## config.mk

```make
export PLATFORM = ihp-sg13g2
export DESIGN_NAME = physics_step_scheduler
export DESIGN_NICKNAME = d
export VERILOG_FILES = /design/src/rtl/physics_pkg.sv /design/src/rtl/stage_watchdog.sv /design/src/rtl/physics_step_scheduler.sv
export SDC_FILE = /design/constraint.sdc
export NUM_CORES = 1
export LEC_CHECK = 0
export BUFFER_PORTS_ARGS = -buffer_cell sg13g2_buf_2
export CAP_MARGIN = 5
export CORE_MARGIN = 35
export CORE_UTILIZATION = 45
export DETAILED_ROUTE_END_ITERATION = 10
export PLACE_DENSITY = 0.8
export RECOVER_POWER = 50
export SLEW_MARGIN = 10
export SYNTH_ARGS = -nofsm -noshare
export SYNTH_HDL_FRONTEND = slang
export SYNTH_SLANG_ARGS = --single-unit
```

## constraint.sdc

```tcl
create_clock -name clk_in -period 1.1 [get_ports clk_in]
set_input_delay 0.055 -clock clk_in [delete_from_list [all_inputs] [get_ports clk_in]]
set_output_delay 0.055 -clock clk_in [all_outputs]
set_load 0.05 [all_outputs]
```

## src/rtl/physics_pkg.sv

```systemverilog
// ---------------------------------------------------------------------------
// physics_pkg
// Shared types and constants for the physics step scheduler.
//   sched_state_t : scheduler FSM state encoding
//   STAGE_*       : stage-engine indices in their fixed launch order
// ---------------------------------------------------------------------------
package physics_pkg;

    typedef enum logic [2:0] {
        IDLE   = 3'd0,
        LAUNCH = 3'd1,
        WAIT   = 3'd2,
        NEXT   = 3'd3,
        DONE   = 3'd4
    } sched_state_t;

    // Stage engines in launch order; index 0 runs first in every substep.
    localparam int unsigned STAGE_SPRINGS   = 0;
    localparam int unsigned STAGE_COLLIDE   = 1;
    localparam int unsigned STAGE_INTEGRATE = 2;

endpackage : physics_pkg

```

## src/rtl/stage_watchdog.sv

```systemverilog
// ---------------------------------------------------------------------------
// stage_watchdog
// Per-stage hang detector for the physics step scheduler. Implemented as a
// down-counter with a terminal-count compare: loading TIMEOUT_CYCLES-1 and
// counting down to zero is equivalent to an up-count from 0 reaching
// TIMEOUT_CYCLES-1.
//
// Ports:
//   clk_in      : system clock
//   rst_in      : asynchronous active-low reset
//   clear_in    : reload the counter (held during the stage launch cycle)
//   enable_in   : count one cycle (held while waiting on the stage)
//   expired_out : high once TIMEOUT_CYCLES-1 wait cycles have elapsed, i.e.
//                 during the TIMEOUT_CYCLES-th wait cycle
// ---------------------------------------------------------------------------
module stage_watchdog #(
    parameter int unsigned TIMEOUT_CYCLES = 4096
) (
    input  logic clk_in,
    input  logic rst_in,
    input  logic clear_in,
    input  logic enable_in,
    output logic expired_out
);

    localparam int unsigned CNT_W = $clog2(TIMEOUT_CYCLES);
    localparam logic [CNT_W-1:0] LOAD_VAL = CNT_W'(TIMEOUT_CYCLES - 1);

    logic [CNT_W-1:0] remain_q;
    logic [CNT_W-1:0] remain_d;

    always_comb begin
        remain_d = remain_q;
        if (clear_in) begin
            remain_d = LOAD_VAL;
        end else if (enable_in && (remain_q != '0)) begin
            // Hold at zero so the terminal count never wraps.
            remain_d = remain_q - CNT_W'(1);
        end
    end

    always_ff @(posedge clk_in or negedge rst_in) begin
        if (!rst_in) begin
            remain_q <= LOAD_VAL;
        end else begin
            remain_q <= remain_d;
        end
    end

    assign expired_out = (remain_q == '0);

endmodule : stage_watchdog

```

## src/rtl/physics_step_scheduler.sv

```systemverilog
// ---------------------------------------------------------------------------
// physics_step_scheduler
// Per-frame sequencer for the physics datapath. Each accepted frame tick
// runs every stage engine in index order, SUBSTEPS times over. Each stage
// receives a one-cycle start pulse and the scheduler waits for that stage's
// done pulse. A watchdog aborts the step if a stage hangs, and ticks that
// arrive while a step is in progress are counted as overruns.
//
// Ports:
//   clk_in           : system clock
//   rst_in           : asynchronous active-low reset
//   frame_tick_in    : one-cycle request for a physics step
//   enable_in        : gates acceptance of frame_tick_in (and overrun count)
//   clear_err_in     : clears timeout_err_out / err_stage_out
//   stage_done_in    : per-stage done pulses
//   stage_start_out  : one-hot, one-cycle start pulse to the current stage
//   busy_out         : high whenever the scheduler is not idle
//   cur_stage_out    : stage currently launched / awaited
//   cur_substep_out  : current substep index
//   step_done_out    : one-cycle pulse when all substeps have completed
//   timeout_err_out  : sticky watchdog abort flag
//   err_stage_out    : stage that timed out, latched with the flag
//   overrun_cnt_out  : saturating count of ticks dropped while busy
//
// States:
//   IDLE   | waiting for an enabled frame tick
//   LAUNCH | start pulse to current stage, watchdog reloaded (1 cycle)
//   WAIT   | waiting for current stage's done, watchdog running
//   NEXT   | advance stage / substep, or finish (1 cycle)
//   DONE   | step_done pulse, then back to IDLE (1 cycle)
//
// All outputs are flops whose next value is derived from the next state, so
// each output lines up with the state it describes in the same cycle.
// ---------------------------------------------------------------------------
module physics_step_scheduler
    import physics_pkg::*;
#(
    parameter int unsigned NUM_STAGES     = 3,
    parameter int unsigned SUBSTEPS       = 4,
    parameter int unsigned TIMEOUT_CYCLES = 4096,
    parameter int unsigned OVR_W          = 8
) (
    input  logic                          clk_in,
    input  logic                          rst_in,
    input  logic                          frame_tick_in,
    input  logic                          enable_in,
    input  logic                          clear_err_in,
    input  logic [NUM_STAGES-1:0]         stage_done_in,
    output logic [NUM_STAGES-1:0]         stage_start_out,
    output logic                          busy_out,
    output logic [$clog2(NUM_STAGES)-1:0] cur_stage_out,
    output logic [$clog2(SUBSTEPS):0]     cur_substep_out,
    output logic                          step_done_out,
    output logic                          timeout_err_out,
    output logic [$clog2(NUM_STAGES)-1:0] err_stage_out,
    output logic [OVR_W-1:0]              overrun_cnt_out
);

    localparam int unsigned STG_W = $clog2(NUM_STAGES);
    localparam int unsigned SUB_W = $clog2(SUBSTEPS) + 1;

    localparam logic [STG_W-1:0] LAST_STAGE   = STG_W'(NUM_STAGES - 1);
    localparam logic [SUB_W-1:0] LAST_SUBSTEP = SUB_W'(SUBSTEPS - 1);

    sched_state_t          state_q,     state_d;
    logic [STG_W-1:0]      stage_q,     stage_d;
    logic [SUB_W-1:0]      substep_q,   substep_d;
    logic [NUM_STAGES-1:0] start_q,     start_d;
    logic                  busy_q,      busy_d;
    logic                  step_done_q, step_done_d;
    logic                  err_q,       err_d;
    logic [STG_W-1:0]      err_stage_q, err_stage_d;
    logic [OVR_W-1:0]      ovr_q,       ovr_d;

    logic wd_clear;
    logic wd_enable;
    logic wd_expired;
    logic done_hit;

    assign wd_clear  = (state_q == LAUNCH);
    assign wd_enable = (state_q == WAIT);

    stage_watchdog #(
        .TIMEOUT_CYCLES (TIMEOUT_CYCLES)
    ) u_stage_watchdog (
        .clk_in      (clk_in),
        .rst_in      (rst_in),
        .clear_in    (wd_clear),
        .enable_in   (wd_enable),
        .expired_out (wd_expired)
    );

    // Only the awaited stage's done bit counts; stray pulses on other bits
    // are masked off here.
    assign done_hit = |(stage_done_in & (NUM_STAGES'(1) << stage_q));

    always_comb begin
        state_d     = state_q;
        stage_d     = stage_q;
        substep_d   = substep_q;
        err_d       = err_q;
        err_stage_d = err_stage_q;
        ovr_d       = ovr_q;

        if (clear_err_in) begin
            err_d       = 1'b0;
            err_stage_d = '0;
        end

        if (frame_tick_in && enable_in && (state_q != IDLE) && (ovr_q != '1)) begin
            ovr_d = ovr_q + OVR_W'(1);
        end

        case (state_q)
            IDLE: begin
                if (frame_tick_in && enable_in) begin
                    stage_d   = '0;
                    substep_d = '0;
                    state_d   = LAUNCH;
                end
            end
            LAUNCH: begin
                state_d = WAIT;
            end
            WAIT: begin
                // Done is checked first so a done arriving on the last
                // watchdog cycle still advances.
                if (done_hit) begin
                    state_d = NEXT;
                end else if (wd_expired) begin
                    state_d     = IDLE;
                    err_d       = 1'b1;
                    err_stage_d = stage_q;
                end
            end
            NEXT: begin
                if (stage_q != LAST_STAGE) begin
                    stage_d = stage_q + STG_W'(1);
                    state_d = LAUNCH;
                end else if (substep_q != LAST_SUBSTEP) begin
                    substep_d = substep_q + SUB_W'(1);
                    stage_d   = '0;
                    state_d   = LAUNCH;
                end else begin
                    state_d = DONE;
                end
            end
            DONE: begin
                state_d = IDLE;
            end
            default: begin
                state_d = IDLE;
            end
        endcase

        start_d     = (state_d == LAUNCH) ? (NUM_STAGES'(1) << stage_d) : '0;
        busy_d      = (state_d != IDLE);
        step_done_d = (state_d == DONE);
    end

    always_ff @(posedge clk_in or negedge rst_in) begin
        if (!rst_in) begin
            state_q     <= IDLE;
            stage_q     <= '0;
            substep_q   <= '0;
            start_q     <= '0;
            busy_q      <= 1'b0;
            step_done_q <= 1'b0;
            err_q       <= 1'b0;
            err_stage_q <= '0;
            ovr_q       <= '0;
        end else begin
            state_q     <= state_d;
            stage_q     <= stage_d;
            substep_q   <= substep_d;
            start_q     <= start_d;
            busy_q      <= busy_d;
            step_done_q <= step_done_d;
            err_q       <= err_d;
            err_stage_q <= err_stage_d;
            ovr_q       <= ovr_d;
        end
    end

    assign stage_start_out = start_q;
    assign busy_out        = busy_q;
    assign cur_stage_out   = stage_q;
    assign cur_substep_out = substep_q;
    assign step_done_out   = step_done_q;
    assign timeout_err_out = err_q;
    assign err_stage_out   = err_stage_q;
    assign overrun_cnt_out = ovr_q;

endmodule : physics_step_scheduler
```

### Word-level counts from Yosys, hierarchy flattened

Index checks and enable logic that the tools add are counted.

| storage, ports and cells | value |
|---|---|
| bits of input ports | 8 |
| logic and storage cells | 66 |
| flip-flop bits (word level) | 36 |

| operators by class | value |
|---|---|
| add/sub/neg operators | 4 |
| bitwise operators | 1 |
| shifts and indexed selects | 2 |
| reduce and logical (&&, ||, !) cells | 13 |
| muxes and demuxes | 25 |
| equal/unequal tests | 11 |

Operators by type and width:

| operator | number |
|---|---|
| 3-bit two-way mux | 9 |
| 12-bit two-way mux | 2 |
| 2-bit two-way mux | 7 |
| 12-bit logical NOT | 1 |
| 3-bit one-hot mux with 4 select lines | 1 |
| 12-bit nonzero test | 1 |
| 12-bit by 1-bit subtractor with 12-bit output (second input constant) | 1 |
| 8-bit by 1-bit adder with 8-bit output (second input constant) | 1 |
| 2-bit != test (second input constant) | 4 |
| 8-bit != test (second input constant) | 1 |
| 3-bit by 1-bit equality test with 1-bit output (second input constant) | 2 |
| 3-bit by 2-bit equality test with 1-bit output (second input constant) | 2 |
| 3-bit one-hot mux with 2 select lines | 1 |
| 3-bit nonzero test | 2 |
| 1-bit by 2-bit left shift with 3-bit output (first input constant) | 2 |
| 1-bit logical AND | 4 |
| 1-bit two-way mux | 4 |
| 2-bit one-hot mux with 2 select lines | 1 |
| 4-bit AND reduction | 1 |
| 2-bit nonzero test | 2 |
| 3-bit by 1-bit adder with 3-bit output (second input constant) | 1 |
| 3-bit AND | 1 |
| 3-bit equality test (second input constant) | 1 |
| 3-bit logical NOT | 1 |
| 3 further kinds | 3 |

### Logic depth before layout (Yosys ltp)

Gate-level depths: netlist of run 1.

| logic depth | value |
|---|---|
| depth in word-level cells | 7 |
| gate-level depth with buffers | 6 |
| mapped depth without buffers | 4 |

### Modules after synthesis

Synthesis of run 1 repeated with hierarchy kept, for this count alone.

| second synthesis, totals | value |
|---|---|
| cells, all modules | 176 |
| area total of the unflattened synthesis | 3,167.9 sq um |

Modules (own cells, without submodules):

| module | cells each | area an instance (sq um) | instances |
|---|---|---|---|
| physics_step_scheduler | 105 | 2,004.8 | 1 |
| stage_watchdog | 71 | 1,163.0 | 1 |

### Worst setup path before layout of run 1

Ideal clock, no wire load.

| path | value |
|---|---|
| path type | flip-flop to flip-flop |
| from | register stage_q[1], in the netlist cur_stage_out[1] |
| to | register err_stage_q[0], in the netlist err_stage_out[0] |
| setup slack | -0.261 ns |
| buffers on the path | 1 |
| setup time | 0.125 ns |
| arrival | 1.237 ns |
| required time | 0.975 ns |
| stages on the path, launching flop included | 6 |
| period minus slack after synthesis | 1.361 ns |
| cells stage by stage | dfrbpq_1 -> buf_4 -> mux2_1 -> mux2_1 -> nor4_1 -> mux2_1 |

| on the way | value |
|---|---|
| word-level cells in the longest chain between the ends | 5 |

Ends and longest elaborated chain:

| element | RTL line | RTL |
|---|---|---|
| from (decl) | physics_step_scheduler.sv:66 | `logic [STG_W-1:0] stage_q, stage_d;` |
| from (signal assigned) | physics_step_scheduler.sv:174 | `stage_q <= stage_d;` |
| 1-bit by 2-bit left shift with 3-bit output | physics_step_scheduler.sv:95 | `assign done_hit = \|(stage_done_in & (NUM_STAGES'(1) << stage_q));` |
| 3-bit AND | physics_step_scheduler.sv:95 |  |
| 3-bit OR reduction | physics_step_scheduler.sv:95 |  |
| 2-bit two-way mux | physics_step_scheduler.sv:128 | `if (done_hit) begin` |
| 2-bit two-way mux | physics_step_scheduler.sv:114 | `case (state_q)` |
| net err_stage_d[0] | physics_step_scheduler.sv:72 | `logic [STG_W-1:0] err_stage_q, err_stage_d;` |
| to (signal assigned) | physics_step_scheduler.sv:180 | `err_stage_q <= err_stage_d;` |
| to (decl) | physics_step_scheduler.sv:72 |  |

The timed path passes the listed nets, and every way through them passes these cells.
A chain may end at the register's enable or synchronous reset.

### Final worst setup path of run 1

| path | value |
|---|---|
| from | register u_stage_watchdog.remain_q[6] |
| to | register u_stage_watchdog.remain_q[2] |

| on the way | value |
|---|---|
| word-level cells in the longest chain between the ends | 3 |

Ends and longest elaborated chain:

| element | RTL line | RTL |
|---|---|---|
| from (decl) | stage_watchdog.sv:29 | `logic [CNT_W-1:0] remain_q;` |
| from (signal assigned) | stage_watchdog.sv:46 | `remain_q <= remain_d;` |
| 12-bit nonzero test | stage_watchdog.sv:36 | `end else if (enable_in && (remain_q != '0)) begin` |
| 1-bit logical AND | stage_watchdog.sv:36 |  |
| 2-bit nonzero test (no line) | - |  |

No other way between the ends.

==> reports/metrics.sh, run 1 <==
TOTAL_HALF_PERIMETER_WIRELENGTH_AFTER_LEGALIZATION_AND_DETAILED_PLACEMENT_UM=4670
MAX-SLEW-MARGIN-REL_PCT=90.7
POWER_DENSITY_nW_PER_UM2=1060
TIMING.HOLD.WORST.CLASS='in -> reg'
TIMING.CRITICAL_PATH.FROM='u_stage_watchdog.remain_q[6]'
CORE.ROWCOUNT=21
DR.PASS1.ITERS=4
CTS.REPORTEDPATHS.CLKPINSLEW_NS=0.04
NETLIST_TOP_CELLS_AREA='sg13g2_dfrbpq_1 (53%), sg13g2_mux2_1 (6.1%), sg13g2_nor2_1 (3.1%)'
POST_SYNTH_INST_COUNT=182
SYNTH_FLOP_CELL='sg13g2_dfrbpq_1'
SYNTH.YOSYS.WARNINGS=1
CRITICAL_PATH_PEAK_FANOUT=8
DESIGN.PORTCOUNT=29
POSTROUTEANTENNANETS=0
GRT_OVERFLOW_TOTAL=0
FINAL.FILL_COUNT=368
VIA_PER_INST=5.88
TRITONCTS.NUM_BUFFERS=9
CTS-HTREE-LEVELS=3
PLACE_CONGESTION=0.514
CRITICAL_PATH.REG2REG.STARTPOINT='u_stage_watchdog.remain_q[6]'
GRT_FIRST_PASS_WIRELENGTH_UM=9290
WORST_EP_ARRIVAL_TIME_NS=1.23
YOSYSTOPAREACELLSHARE_PCT=52.8
MAX_FREQUENCY_GHz=0.892
FINALPOWER_mW=4.21
CRITICAL_PATH.ENDPOINT_TYPE='register'
WORST_HOLD_SLACK_NS=0.0516
LARGEST_NET_DEGREE_AT_THE_START_OF_GLOBAL_ROUTING=9
YS_TYPES=30
HOLD_VIOLATIONS=0
LAYOUT_MIN_CYCLE_TIME_NS=1.12
HP-START='clear_err_in'
SYNTH_SEQ_CELLS=35
SHARE_OF_LAYOUT_CELLS_ABOVE_DRIVE_STRENGTH_1_PCT=23.6
WL_PER_CELL_UM=23.4
TIMING.CRITICAL_PATH.FROM_TYPE='register'
MAX_CAP_VIOLATIONS=0
FP.DIEW_UM=155
DR_TOTAL_VIAS=1523
R2R_SLACK_NS=-0.02
ROUTED_WL_UM=6050
TYPE_OF_THE_WORST_SETUP_PATH='reg -> reg'
FP.DIEAREA_UM2=24000
FP.COREAREA_UM2=6710
DRC=0
PERIOD_SHARE_PCT=102
CTS_TREE='built'
CTS.PATH.MAX_BUFFERS=2
NETLIST.TOP_CELL.BY_AREA='sg13g2_dfrbpq_1'
VDD.IR_DROP.WORST_mV=7.73
MAXSLEWVIOLCOUNT=0
GRT_ANTENNA_BEFORE_REPAIR=0
POST_SYNTH.CELL_AREA_AVG_UM2=17.8
YOSYS-TOP-CELLS-COUNT='sg13g2_dfrbpq_1 (35), sg13g2_nor2_1 (14), sg13g2_mux2_1 (11)'
ANTENNA_CELLS=0
SYNTH_SEQ_AREA_SHARE_PCT=52.8
RUN_STATUS='finished with violations'
TRACK_USAGE_PCT=3.40
POST_SYNTH_INSTANCE_AREA_UM2=3250
STARTING_UTILIZATION_OF_THE_CORE_AREA_PCT=48.4
GRT_PASS1_VIAS=1559
SYNTH.MOST_COMMON_CELL='sg13g2_dfrbpq_1'
SKEW_NS=0.00589
PINS_OVER_THEIR_FANOUT_LIMIT=0
DETAIL_ROUTE.ITER0.VIOLATIONS=106
WELL_TAP_COUNT=0
SETUP_VIOL=3
CTS_SINKS=35
FP.DIEH_UM=155
INSERTION_DELAY_NS=0.22
LEAKAGE_nW=190
RSZ0062_AT_GRT='yes'
TIGHTESTPINTRANSITION_NS=0.232
CP.REQUIRED_NS=1.21
WORST_SLACK_NS=-0.0215
SYNTH_NETS=190
FAILED_CHECKS='negative setup slack'
CLK_TREE_ROOT_CELL='sg13g2_buf_4'
IO_BUFFER_COUNT=28
NNETSFINAL=262
AREA_GROWTH_PCT=22.1
-- sequential cells by signal, indices dropped and copies added, names as in the netlist --
name / flops
busy_out: 1
timeout_err_out: 1
state_q: 3
cur_substep_out: 3
stage_start_out: 3
err_stage_out: 2
overrun_cnt_out: 8
u_stage_watchdog.remain_q: 12
cur_stage_out: 2
-- worst max-delay path, stage by stage, from the launching register on --
cell and delay, ns:
sg13g2_dfrbpq_1 0.19, sg13g2_nand4_1 0.14, sg13g2_buf_2 0.12, sg13g2_nor4_2 0.19
sg13g2_buf_4 0.18, sg13g2_nor3_2 0.04, sg13g2_mux2_1 0.14
-- cell families (layout without fill, tap and decap cells) --
kind of cell	after synthesis	after routing	share of synthesized area, %
buffers and inverters	15	92	3.80
XOR/XNOR	7	7	3.13
flip-flops	35	35	52.8
multiplexers	11	11	6.15
AO/OA/AOI/OAI	24	24	7.60
AND/OR/NAND/NOR	90	90	26.5
-- repair_timing --
action	CTS	global route
hold buffers	0	0
setup endpoints to repair	6	20
pin swaps	4	10
gates resized for setup	0	11
endpoints found under the hold margin	0	0
setup buffers	1	5
gates cloned	0	0
-- routing by layer --
| layer | wire [um] | up-vias | track usage (%) |
|---|---|---|---|
| Metal1 | - | 818 | - |
| Metal2 | 3120 | 684 | 7.56 |
| Metal3 | 2860 | 21 | 6.16 |
| Metal4 | 75 | 0 | 0 |
| Metal5 | 0 | - | 0 |
-- metrics by stage --
stage	setup WS, ns	utilization (%)	instance area [um^2]	cells	TNS, ns
after floorplan	-0.0398	-	3280	182	-0.0766
after global placement	0.0209	55.2	3700	238	0
after detailed placement	-0.0164	55.2	3700	238	-0.0307
after CTS	-0.0287	57.9	3880	255	-0.0836
after global routing	-0.0728	59.1	3960	259	-0.605
final	-0.0215	59.1	3960	259	-0.0437
-- cells in the final DEF, fill, tap and decap left out, types with 5 or more instances in the layout --
master and count:
sg13g2_a21oi_1 9, sg13g2_nand4_1 7, sg13g2_mux2_1 11, sg13g2_buf_1 37, sg13g2_inv_1 14, sg13g2_nand3_1 9, sg13g2_o21ai_1 9, sg13g2_nand2_1 10
sg13g2_buf_4 10, sg13g2_nor2_1 13, sg13g2_dfrbpq_1 24, sg13g2_dfrbpq_2 11, sg13g2_buf_2 30, sg13g2_nand2b_1 8, sg13g2_nor2b_1 9, sg13g2_xnor2_1 6
sg13g2_and4_1 5, sg13g2_nor3_1 8
-- cell type report --
class | instances | area [um^2] | area share (%)
sequential | 35 | 1730 | 43.8
multi-input combinational | 132 | 1460 | 36.8
timing repair buffer | 66 | 541 | 13.6
clock buffer | 11 | 145 | 3.66
inverter | 10 | 56.2 | 1.42
clock inverter | 5 | 27.2 | 0.687
-- path summary, 6_finish.rpt --
check	end	cells after the start
worst max-delay path	u_stage_watchdog.remain_q[2]	6
worst min-delay path	timeout_err_out	3
worst max register to register	u_stage_watchdog.remain_q[2]	6
worst min register to register	overrun_cnt_out[5]	1
max in group asynchronous	state_q[1]	2
min in group asynchronous	cur_substep_out[2]	1
-- report_power, final --
| part | switching, mW | total (mW) | internal [mW] |
|---|---|---|---|
| registers | 0.175 | 2.31 | 2.13 |
| clock network | 0.297 | 0.631 | 0.333 |
| logic | 0.835 | 1.27 | 0.438 |
(Power assumes the default switching activity.)
==> inputs of run 2 (changes only) <==
--- a/config.mk
+++ b/config.mk
@@ -5,12 +5,15 @@
 export SDC_FILE = /design/constraint.sdc
 export NUM_CORES = 1
 export LEC_CHECK = 0
+export ABC_CLOCK_PERIOD_IN_PS = 1100
 export BUFFER_PORTS_ARGS = -buffer_cell sg13g2_buf_2
 export CAP_MARGIN = 5
+export CELL_PAD_IN_SITES_DETAIL_PLACEMENT = 1
+export CELL_PAD_IN_SITES_GLOBAL_PLACEMENT = 2
 export CORE_MARGIN = 35
-export CORE_UTILIZATION = 45
+export CORE_UTILIZATION = 34
 export DETAILED_ROUTE_END_ITERATION = 10
-export PLACE_DENSITY = 0.8
+export PLACE_DENSITY = 0.81
 export RECOVER_POWER = 50
 export SLEW_MARGIN = 10
 export SYNTH_ARGS = -nofsm -noshare
==> reports/metrics.sh, run 2 (synthesis gave the netlist of run 1 again) <==
GRT_FIRST_PASS_WIRELENGTH_UM=10900  # was 9290 um
CLK_TREE_ROOT_CELL='sg13g2_buf_4'  # unchanged
CTS_SINKS=35  # unchanged
PERIOD_SHARE_PCT=100  # was 102%
CTS.REPORTEDPATHS.CLKPINSLEW_NS=0.04  # about the same
STARTING_UTILIZATION_OF_THE_CORE_AREA_PCT=35.3  # was 48.4%
CRITPATHBUFINV=1  # was 2
WORSTSETUPPATHDEPTH=5  # was 6
DPL_CELL_AREA_UM2=3750  # was 3700 um^2
FP.DIEH_UM=168  # was 155 um
TRACK_USAGE_PCT=3.48  # was 3.40%
CTS_TREE='built'  # unchanged
LARGEST_NET_DEGREE_AT_THE_START_OF_GLOBAL_ROUTING=9  # unchanged
POSTROUTEANTENNANETS=0  # unchanged
DR_TOTAL_VIAS=1529  # was 1523
DR.PASS1.ITERS=4  # unchanged
LAYOUT.CELLS.MOST_COMMON='sg13g2_buf_1'  # unchanged
GRT_OVERFLOW_TOTAL=0  # unchanged
FP.COREAREA_UM2=9210  # was 6710 um^2
MAX_FREQUENCY_GHz=0.908  # was 0.892 GHz
TOTAL_HALF_PERIMETER_WIRELENGTH_AFTER_LEGALIZATION_AND_DETAILED_PLACEMENT_UM=5350  # was 4670 um
SHARE_OF_LAYOUT_CELLS_ABOVE_DRIVE_STRENGTH_1_PCT=23.9  # was 23.6%
DESIGN.PORTCOUNT=29  # unchanged
CRITICAL_PATH_PEAK_FANOUT=8  # unchanged
FP.DIEW_UM=168  # was 155 um
WELL_TAP_COUNT=0  # unchanged
FINALPOWER_mW=4.26  # was 4.21 mW
TRITONCTS.NUM_BUFFERS=9  # unchanged
MAX-SLEW-MARGIN-REL_PCT=90.9  # was 90.7%
SKEW_NS=0.00852  # was 0.00589 ns
WORST_SLACK_NS=-0.00132  # was -0.0215 ns
ANTENNA_CELLS=0  # unchanged
TIMING.CRITICAL_PATH.FROM_TYPE='register'  # unchanged
LARGEST_REG_FLOPS=12  # unchanged
TYPE_OF_THE_WORST_SETUP_PATH='reg -> reg'  # unchanged
HOLD-PATH-CELL-COUNT=3  # unchanged
HOLD_VIOLATIONS=0  # unchanged
WL_PER_CELL_UM=26.0  # was 23.4 um
LAYOUTNONFILLERINSTCOUNT=268  # was 259
GRT_ANTENNA_BEFORE_REPAIR=0  # unchanged
RUN_STATUS='finished with violations'  # unchanged
WORST_HOLD_SLACK_NS=0.0437  # was 0.0516 ns
LAYOUT_MIN_CYCLE_TIME_NS=1.10  # was 1.12 ns
CTS.PATH.MAX_BUFFERS=2  # unchanged
GRT_PASS1_VIAS=1665  # was 1559
RSZ0062_AT_GRT='yes'  # unchanged
PINS_OVER_THEIR_FANOUT_LIMIT=0  # unchanged
CP.REQUIRED_NS=1.21  # about the same
CTS-HTREE-LEVELS=3  # unchanged
IO_BUFFER_COUNT=28  # unchanged
LEAKAGE_nW=315  # was 190 nW
CELL_AREA_AFTER_LAYOUT_UM2=4020  # was 3960 um^2
VIA_PER_INST=5.71  # was 5.88
DP_CELLS=243  # was 238
TIMING.HOLD.WORST.CLASS='in -> reg'  # unchanged
WORSTPATHCELLLIST='nand4_1, nor4_2, buf_4, nor3_1, mux2_1'  # was nand4_1, buf_2, nor4_2, buf_4, nor3_2, mux2_1
MAX_CAP_VIOLATIONS=0  # unchanged
AREA_GROWTH_PCT=24.0  # was 22.1%
POWER_DENSITY_nW_PER_UM2=1060  # about the same
CORE.ROWCOUNT=25  # was 21
R2R_CELLS=5  # was 6
DRC=0  # unchanged
PLACE_CONGESTION=0.507  # was 0.514
SETUP_TOTAL_NEGATIVE_SLACK_NS=-0.00132  # was -0.0437 ns
FP.DIEAREA_UM2=28100  # was 24000 um^2
FINAL.FILL_COUNT=657  # was 368
NNETSFINAL=271  # was 262
LAYOUT_COMMON_CELLS='sg13g2_buf_1 (45), sg13g2_buf_2 (30), sg13g2_dfrbpq_1 (21)'  # was sg13g2_buf_1 (37), sg13g2_buf_2 (30), sg13g2_dfrbpq_1 (24)
CRITICAL_PATH.ENDPOINT_TYPE='register'  # unchanged
VDD.IR_DROP.WORST_mV=6.79  # was 7.73 mV
CPMAXSTAGEDELAYCELL='sg13g2_nor4_2'  # was sg13g2_dfrbpq_1
CP_TOP_FAMILY='simple AND/OR/NAND/NOR gates'  # unchanged
REGISTERS.TOP_BY_FF_COUNT='u_stage_watchdog.remain_q'  # unchanged
DETAIL_ROUTE.ITER0.VIOLATIONS=62  # was 106
FAILED_CHECKS='negative setup slack'  # unchanged
ROUTED_WL_UM=6980  # was 6050 um
TIGHTESTPINTRANSITION_NS=0.227  # was 0.232 ns
CRITICAL-PATH-MAX-STAGE-DELAY_NS=0.23  # was 0.19 ns
SETUP_VIOL=1  # was 3
MAXSLEWVIOLCOUNT=0  # unchanged
INSERTION_DELAY_NS=0.23  # was 0.22 ns
WORST_EP_ARRIVAL_TIME_NS=1.21  # was 1.23 ns
run 2: repair_timing:
item	in CTS	in global routing
pin swaps	1	12
gates cloned	0	0
endpoints found under the setup margin	11	16
resized for setup	2	14
setup buffers	1	8
hold buffers	0	0
run 2: path summary, 6_finish.rpt:
kind | startpoint | end | slack (ns)
max | u_stage_watchdog.remain_q[10] | u_stage_watchdog.remain_q[2] | -0.001
min | clear_err_in | timeout_err_out | 0.04
max reg2reg | u_stage_watchdog.remain_q[10] | u_stage_watchdog.remain_q[2] | -0.001
min reg2reg | timeout_err_out | timeout_err_out | 0.30
max in group asynchronous | rst_in | timeout_err_out | 0.67
min in group asynchronous | rst_in | u_stage_watchdog.remain_q[3] | 0.14
run 2: area by class of cell:
class,count,area [um^2],share of cell area [%]
clock buffer,11,145,3.61
clock inverter,5,27.2,0.676
inverter,10,56.2,1.40
multi-input combinational,132,1440,35.8
sequential,35,1740,43.2
timing repair buffer,75,613,15.2
run 2: stage by stage:
stage,util [%],setup slack [ns]
3_3_place_gp,40.7,-0.0328
2_1_floorplan,-,-0.0398
4_1_cts,42.7,0.00543
3_5_place_dp,40.7,-0.0809
6_report,43.7,-0.00132
5_1_grt,43.7,-0.0655
run 2: worst min-delay path: stages:
cell and delay, ns:
sg13g2_buf_2 0.06, sg13g2_nand2b_1 0.07, sg13g2_nand2b_1 0.05
run 2: layer usage:
layer | vias up | routed length, um | part of all wire [%] | track usage (%)
Metal4 | 0 | 108 | 1.5 | 0
Metal3 | 14 | 3170 | 45 | 5.88
Metal1 | 836 | - | - | -
Metal2 | 679 | 3700 | 53 | 8.25
Metal5 | - | 0 | 0 | 0
run 2: power by group:
part / internal, mW / switching (mW)
Clock: 0.333 / 0.320
Combinational: 0.447 / 0.854
Sequential: 2.13 / 0.167
Total: 2.91 / 1.34
==> inputs of run 3 (changes only) <==
--- a/config.mk
+++ b/config.mk
@@ -15,6 +15,7 @@
 export DETAILED_ROUTE_END_ITERATION = 10
 export PLACE_DENSITY = 0.81
 export RECOVER_POWER = 50
+export SETUP_SLACK_MARGIN = 0.15
 export SLEW_MARGIN = 10
 export SYNTH_ARGS = -nofsm -noshare
 export SYNTH_HDL_FRONTEND = slang
==> reports/metrics.sh, run 3 (synthesis gave the netlist of run 1 again) <==
RUN_STATUS='finished with violations'  # unchanged
FAILED_CHECKS='negative setup slack'  # unchanged
TRACK_USAGE_PCT=3.43  # was 3.48%
HOLD_VIOLATIONS=0  # unchanged
TYPE_OF_THE_WORST_SETUP_PATH='reg -> reg'  # unchanged
WELL_TAP_COUNT=0  # unchanged
GRT_ANTENNA_BEFORE_REPAIR=0  # unchanged
CRITICAL_PATH.ENDPOINT_TYPE='register'  # unchanged
DESIGN.PORTCOUNT=29  # unchanged
LAYOUT.CELLS.MOST_COMMON='sg13g2_buf_1'  # unchanged
CRITPATHBUFINV=3  # was 1
CTS.PATH.MAX_BUFFERS=2  # unchanged
NNETSFINAL=285  # was 271
TRITONCTS.NUM_BUFFERS=9  # unchanged
CP_TOP_FAMILY='simple AND/OR/NAND/NOR gates'  # unchanged
VDD.IR_DROP.WORST_mV=7.69  # was 6.79 mV
HOLD_BUFFERS=0  # unchanged
MAX_FREQUENCY_GHz=0.868  # was 0.908 GHz
TIMING.CRITICAL_PATH.FROM='u_stage_watchdog.remain_q[5]'  # was u_stage_watchdog.remain_q[10]
ANTENNA_CELLS=0  # unchanged
HOLD-PATH-CELL-COUNT=3  # unchanged
PLACE_CONGESTION=0.493  # was 0.507
GRT_PASS1_VIAS=1758  # was 1665
LAYOUT_MIN_CYCLE_TIME_NS=1.15  # was 1.10 ns
PLACE_WS_NS=-0.0378  # was -0.0809 ns
DRC=0  # unchanged
CP.REQUIRED_NS=1.22  # was 1.21 ns
CTS_SINKS=35  # unchanged
SETUP_VIOL=8  # was 1
WORST_SLACK_NS=-0.0524  # was -0.00132 ns
SEQUENTIALPOWERSHARE_PCT=51.6  # was 54.1%
R2R_SLACK_NS=-0.05  # was -0.001 ns
RSZ0062_AT_GRT='yes'  # unchanged
TIMING.HOLD.WORST.CLASS='in -> reg'  # unchanged
CRITICAL-PATH-MAX-STAGE-DELAY_NS=0.20  # was 0.23 ns
R2R_CELLS=7  # was 5
CPMAXSTAGEDELAYCELL='sg13g2_nor4_2'  # unchanged
PINS_OVER_THEIR_FANOUT_LIMIT=0  # unchanged
WORSTPATHCELLLIST='nand4_1, buf_2, nor4_2, buf_1, buf_2, nor3_2, mux2_1'  # was nand4_1, nor4_2, buf_4, nor3_1, mux2_1
CRITICAL_PATH.REG2REG.STARTPOINT='u_stage_watchdog.remain_q[5]'  # was u_stage_watchdog.remain_q[10]
CRITICAL_PATH.MOST_COMMON_CELL='sg13g2_buf_2'
FP.COREAREA_UM2=9210  # unchanged
MAX_CAP_VIOLATIONS=0  # unchanged
MAXSLEWVIOLCOUNT=0  # unchanged
LARGEST_REG_FLOPS=12  # unchanged
SETUP_TOTAL_NEGATIVE_SLACK_NS=-0.194  # was -0.00132 ns
CTS-HTREE-LEVELS=3  # unchanged
DETAIL_ROUTE.ITER0.VIOLATIONS=71  # was 62
TOTAL_HALF_PERIMETER_WIRELENGTH_AFTER_LEGALIZATION_AND_DETAILED_PLACEMENT_UM=5200  # was 5350 um
CLK_TREE_ROOT_CELL='sg13g2_buf_4'  # unchanged
FP.DIEH_UM=168  # unchanged
ROUTED_WL_UM=7130  # was 6980 um
FP.DIEW_UM=168  # unchanged
VIA_PER_INST=5.66  # was 5.71
IO_BUFFER_COUNT=28  # unchanged
WORST_EP_ARRIVAL_TIME_NS=1.27  # was 1.21 ns
SW_FRAC_OF_TOTAL_PCT=31.7  # was 31.5%
DETAILROUTE.WIRELENGTH.METAL4_UM=75  # was 108 um
INSERTION_DELAY_NS=0.23  # about the same
MAX-SLEW-MARGIN-REL_PCT=90.3  # was 90.9%
TOTAL_SWITCHING_POWER_mW=1.42  # was 1.34 mW
CTS_TREE='built'  # unchanged
PERIOD_SHARE_PCT=105  # was 100%
LAYOUT_COMMON_CELLS='sg13g2_buf_1 (45), sg13g2_buf_2 (40), sg13g2_dfrbpq_1 (18)'  # was sg13g2_buf_1 (45), sg13g2_buf_2 (30), sg13g2_dfrbpq_1 (21)
REGISTERS.TOP_BY_FF_COUNT='u_stage_watchdog.remain_q'  # unchanged
FINAL.FILL_COUNT=641  # was 657
CRITICAL_PATH.REG2REG.ENDPOINT='u_stage_watchdog.remain_q[3]'  # was u_stage_watchdog.remain_q[2]
GRT_FIRST_PASS_WIRELENGTH_UM=10900  # about the same
TIGHTESTPINTRANSITION_NS=0.244  # was 0.227 ns
POSTROUTEANTENNANETS=0  # unchanged
LEAKAGE_nW=303  # was 315 nW
WL_METAL2_UM=3810  # was 3700 um
POWER_DENSITY_nW_PER_UM2=1050  # was 1060 nW/um^2
AREA_GROWTH_PCT=32.0  # was 24.0%
CTS.REPORTEDPATHS.CLKPINSLEW_NS=0.04  # about the same
CORE.ROWCOUNT=25  # unchanged
SHARE_OF_LAYOUT_CELLS_ABOVE_DRIVE_STRENGTH_1_PCT=34.0  # was 23.9%
POWER.CLOCK.FRACTION_PCT=14.6  # was 15.4%
DR.PASS1.ITERS=4  # unchanged
GRT_OVERFLOW_TOTAL=0  # unchanged
STARTING_UTILIZATION_OF_THE_CORE_AREA_PCT=35.3  # unchanged
WL_METAL3_UM=3240  # was 3170 um
TIMING.CRITICAL_PATH.FROM_TYPE='register'  # unchanged
INTERNAL_POWER_mW=3.06  # was 2.91 mW
POWER.COMBINATIONAL.FRACTION_PCT=33.8  # was 30.6%
HP-START='clear_err_in'  # unchanged
FP.DIEAREA_UM2=28100  # unchanged
WORSTHOLDENDPOINT='timeout_err_out'  # unchanged
SKEW_NS=0.00565  # was 0.00852 ns
WL_PER_CELL_UM=25.3  # was 26.0 um
CRITICAL_PATH_PEAK_FANOUT=3  # was 8
LARGEST_NET_DEGREE_AT_THE_START_OF_GLOBAL_ROUTING=9  # unchanged
DR_TOTAL_VIAS=1597  # was 1529
[run 3: changes by cell type in the layout (fill, tap and decap cells not counted), moves of 3 or more]
cell             delta
sg13g2_buf_2       +10
sg13g2_buf_8        +3
sg13g2_dfrbpq_2     +3
sg13g2_dfrbpq_1     -3
sg13g2_nor3_2       +7
sg13g2_nor3_1       -7
[run 3: layout make-up]
| cell class | count | area (um^2) | area share [%] |
|---|---|---|---|
| repair buffers | 89 | 789 | 18.4 |
| flip-flops and latches | 35 | 1750 | 40.7 |
| inverters | 10 | 56.2 | 1.31 |
| clock buffers | 11 | 145 | 3.39 |
| multi-input cells | 132 | 1520 | 35.5 |
| clock inverters | 5 | 27.2 | 0.635 |
[run 3: worst max-delay path by stage]
stage,end,cells past startpoint
floorplan,err_stage_out[0],5
global placement,u_stage_watchdog.remain_q[2],6
detailed placement,u_stage_watchdog.remain_q[2],6
CTS,u_stage_watchdog.remain_q[2],6
global route,u_stage_watchdog.remain_q[3],7
finish,u_stage_watchdog.remain_q[3],7
[run 3: what timing repair did]
item | in CTS | in global routing
resized for setup | 23 | 14
setup endpoints to repair | 29 | 31
hold endpoints to repair | 0 | 0
pin swaps | 14 | 12
setup buffers | 12 | 15
[run 3: layer usage]
metal	vias up	share of wire [%]	track usage, %
Metal5	-	0	0
Metal4	0	1.1	0
Metal3	11	45	6.01
Metal2	716	54	7.88
Metal1	870	-	-
[run 3: power by group through the flow]
stage	clock network, mW	logic [mW]	registers (mW)
after floorplan	0	0.633	2.61
after global placement	0	1.34	2.33
after detailed placement	0	1.35	2.34
after CTS	0.671	1.43	2.33
after global routing	0.728	1.66	2.35
final	0.655	1.52	2.31
[run 3: tightest hold or removal path: stages]
cell             delay (ns)
sg13g2_buf_2           0.06
sg13g2_nand2b_1        0.07
sg13g2_nand2b_1        0.05
[run 3: metrics by stage]
stage	area, um^2	total power [mW]	hold WS [ns]	util, %	cells
2_1_floorplan	3330	3.25	0.152	-	182
3_3_place_gp	3790	3.66	0.274	41.1	239
3_5_place_dp	3790	3.68	0.282	41.1	239
4_1_cts	4140	4.43	0.0355	44.9	267
5_1_grt	4290	4.73	0.0412	46.5	282
6_report	4290	4.48	0.0427	46.5	282
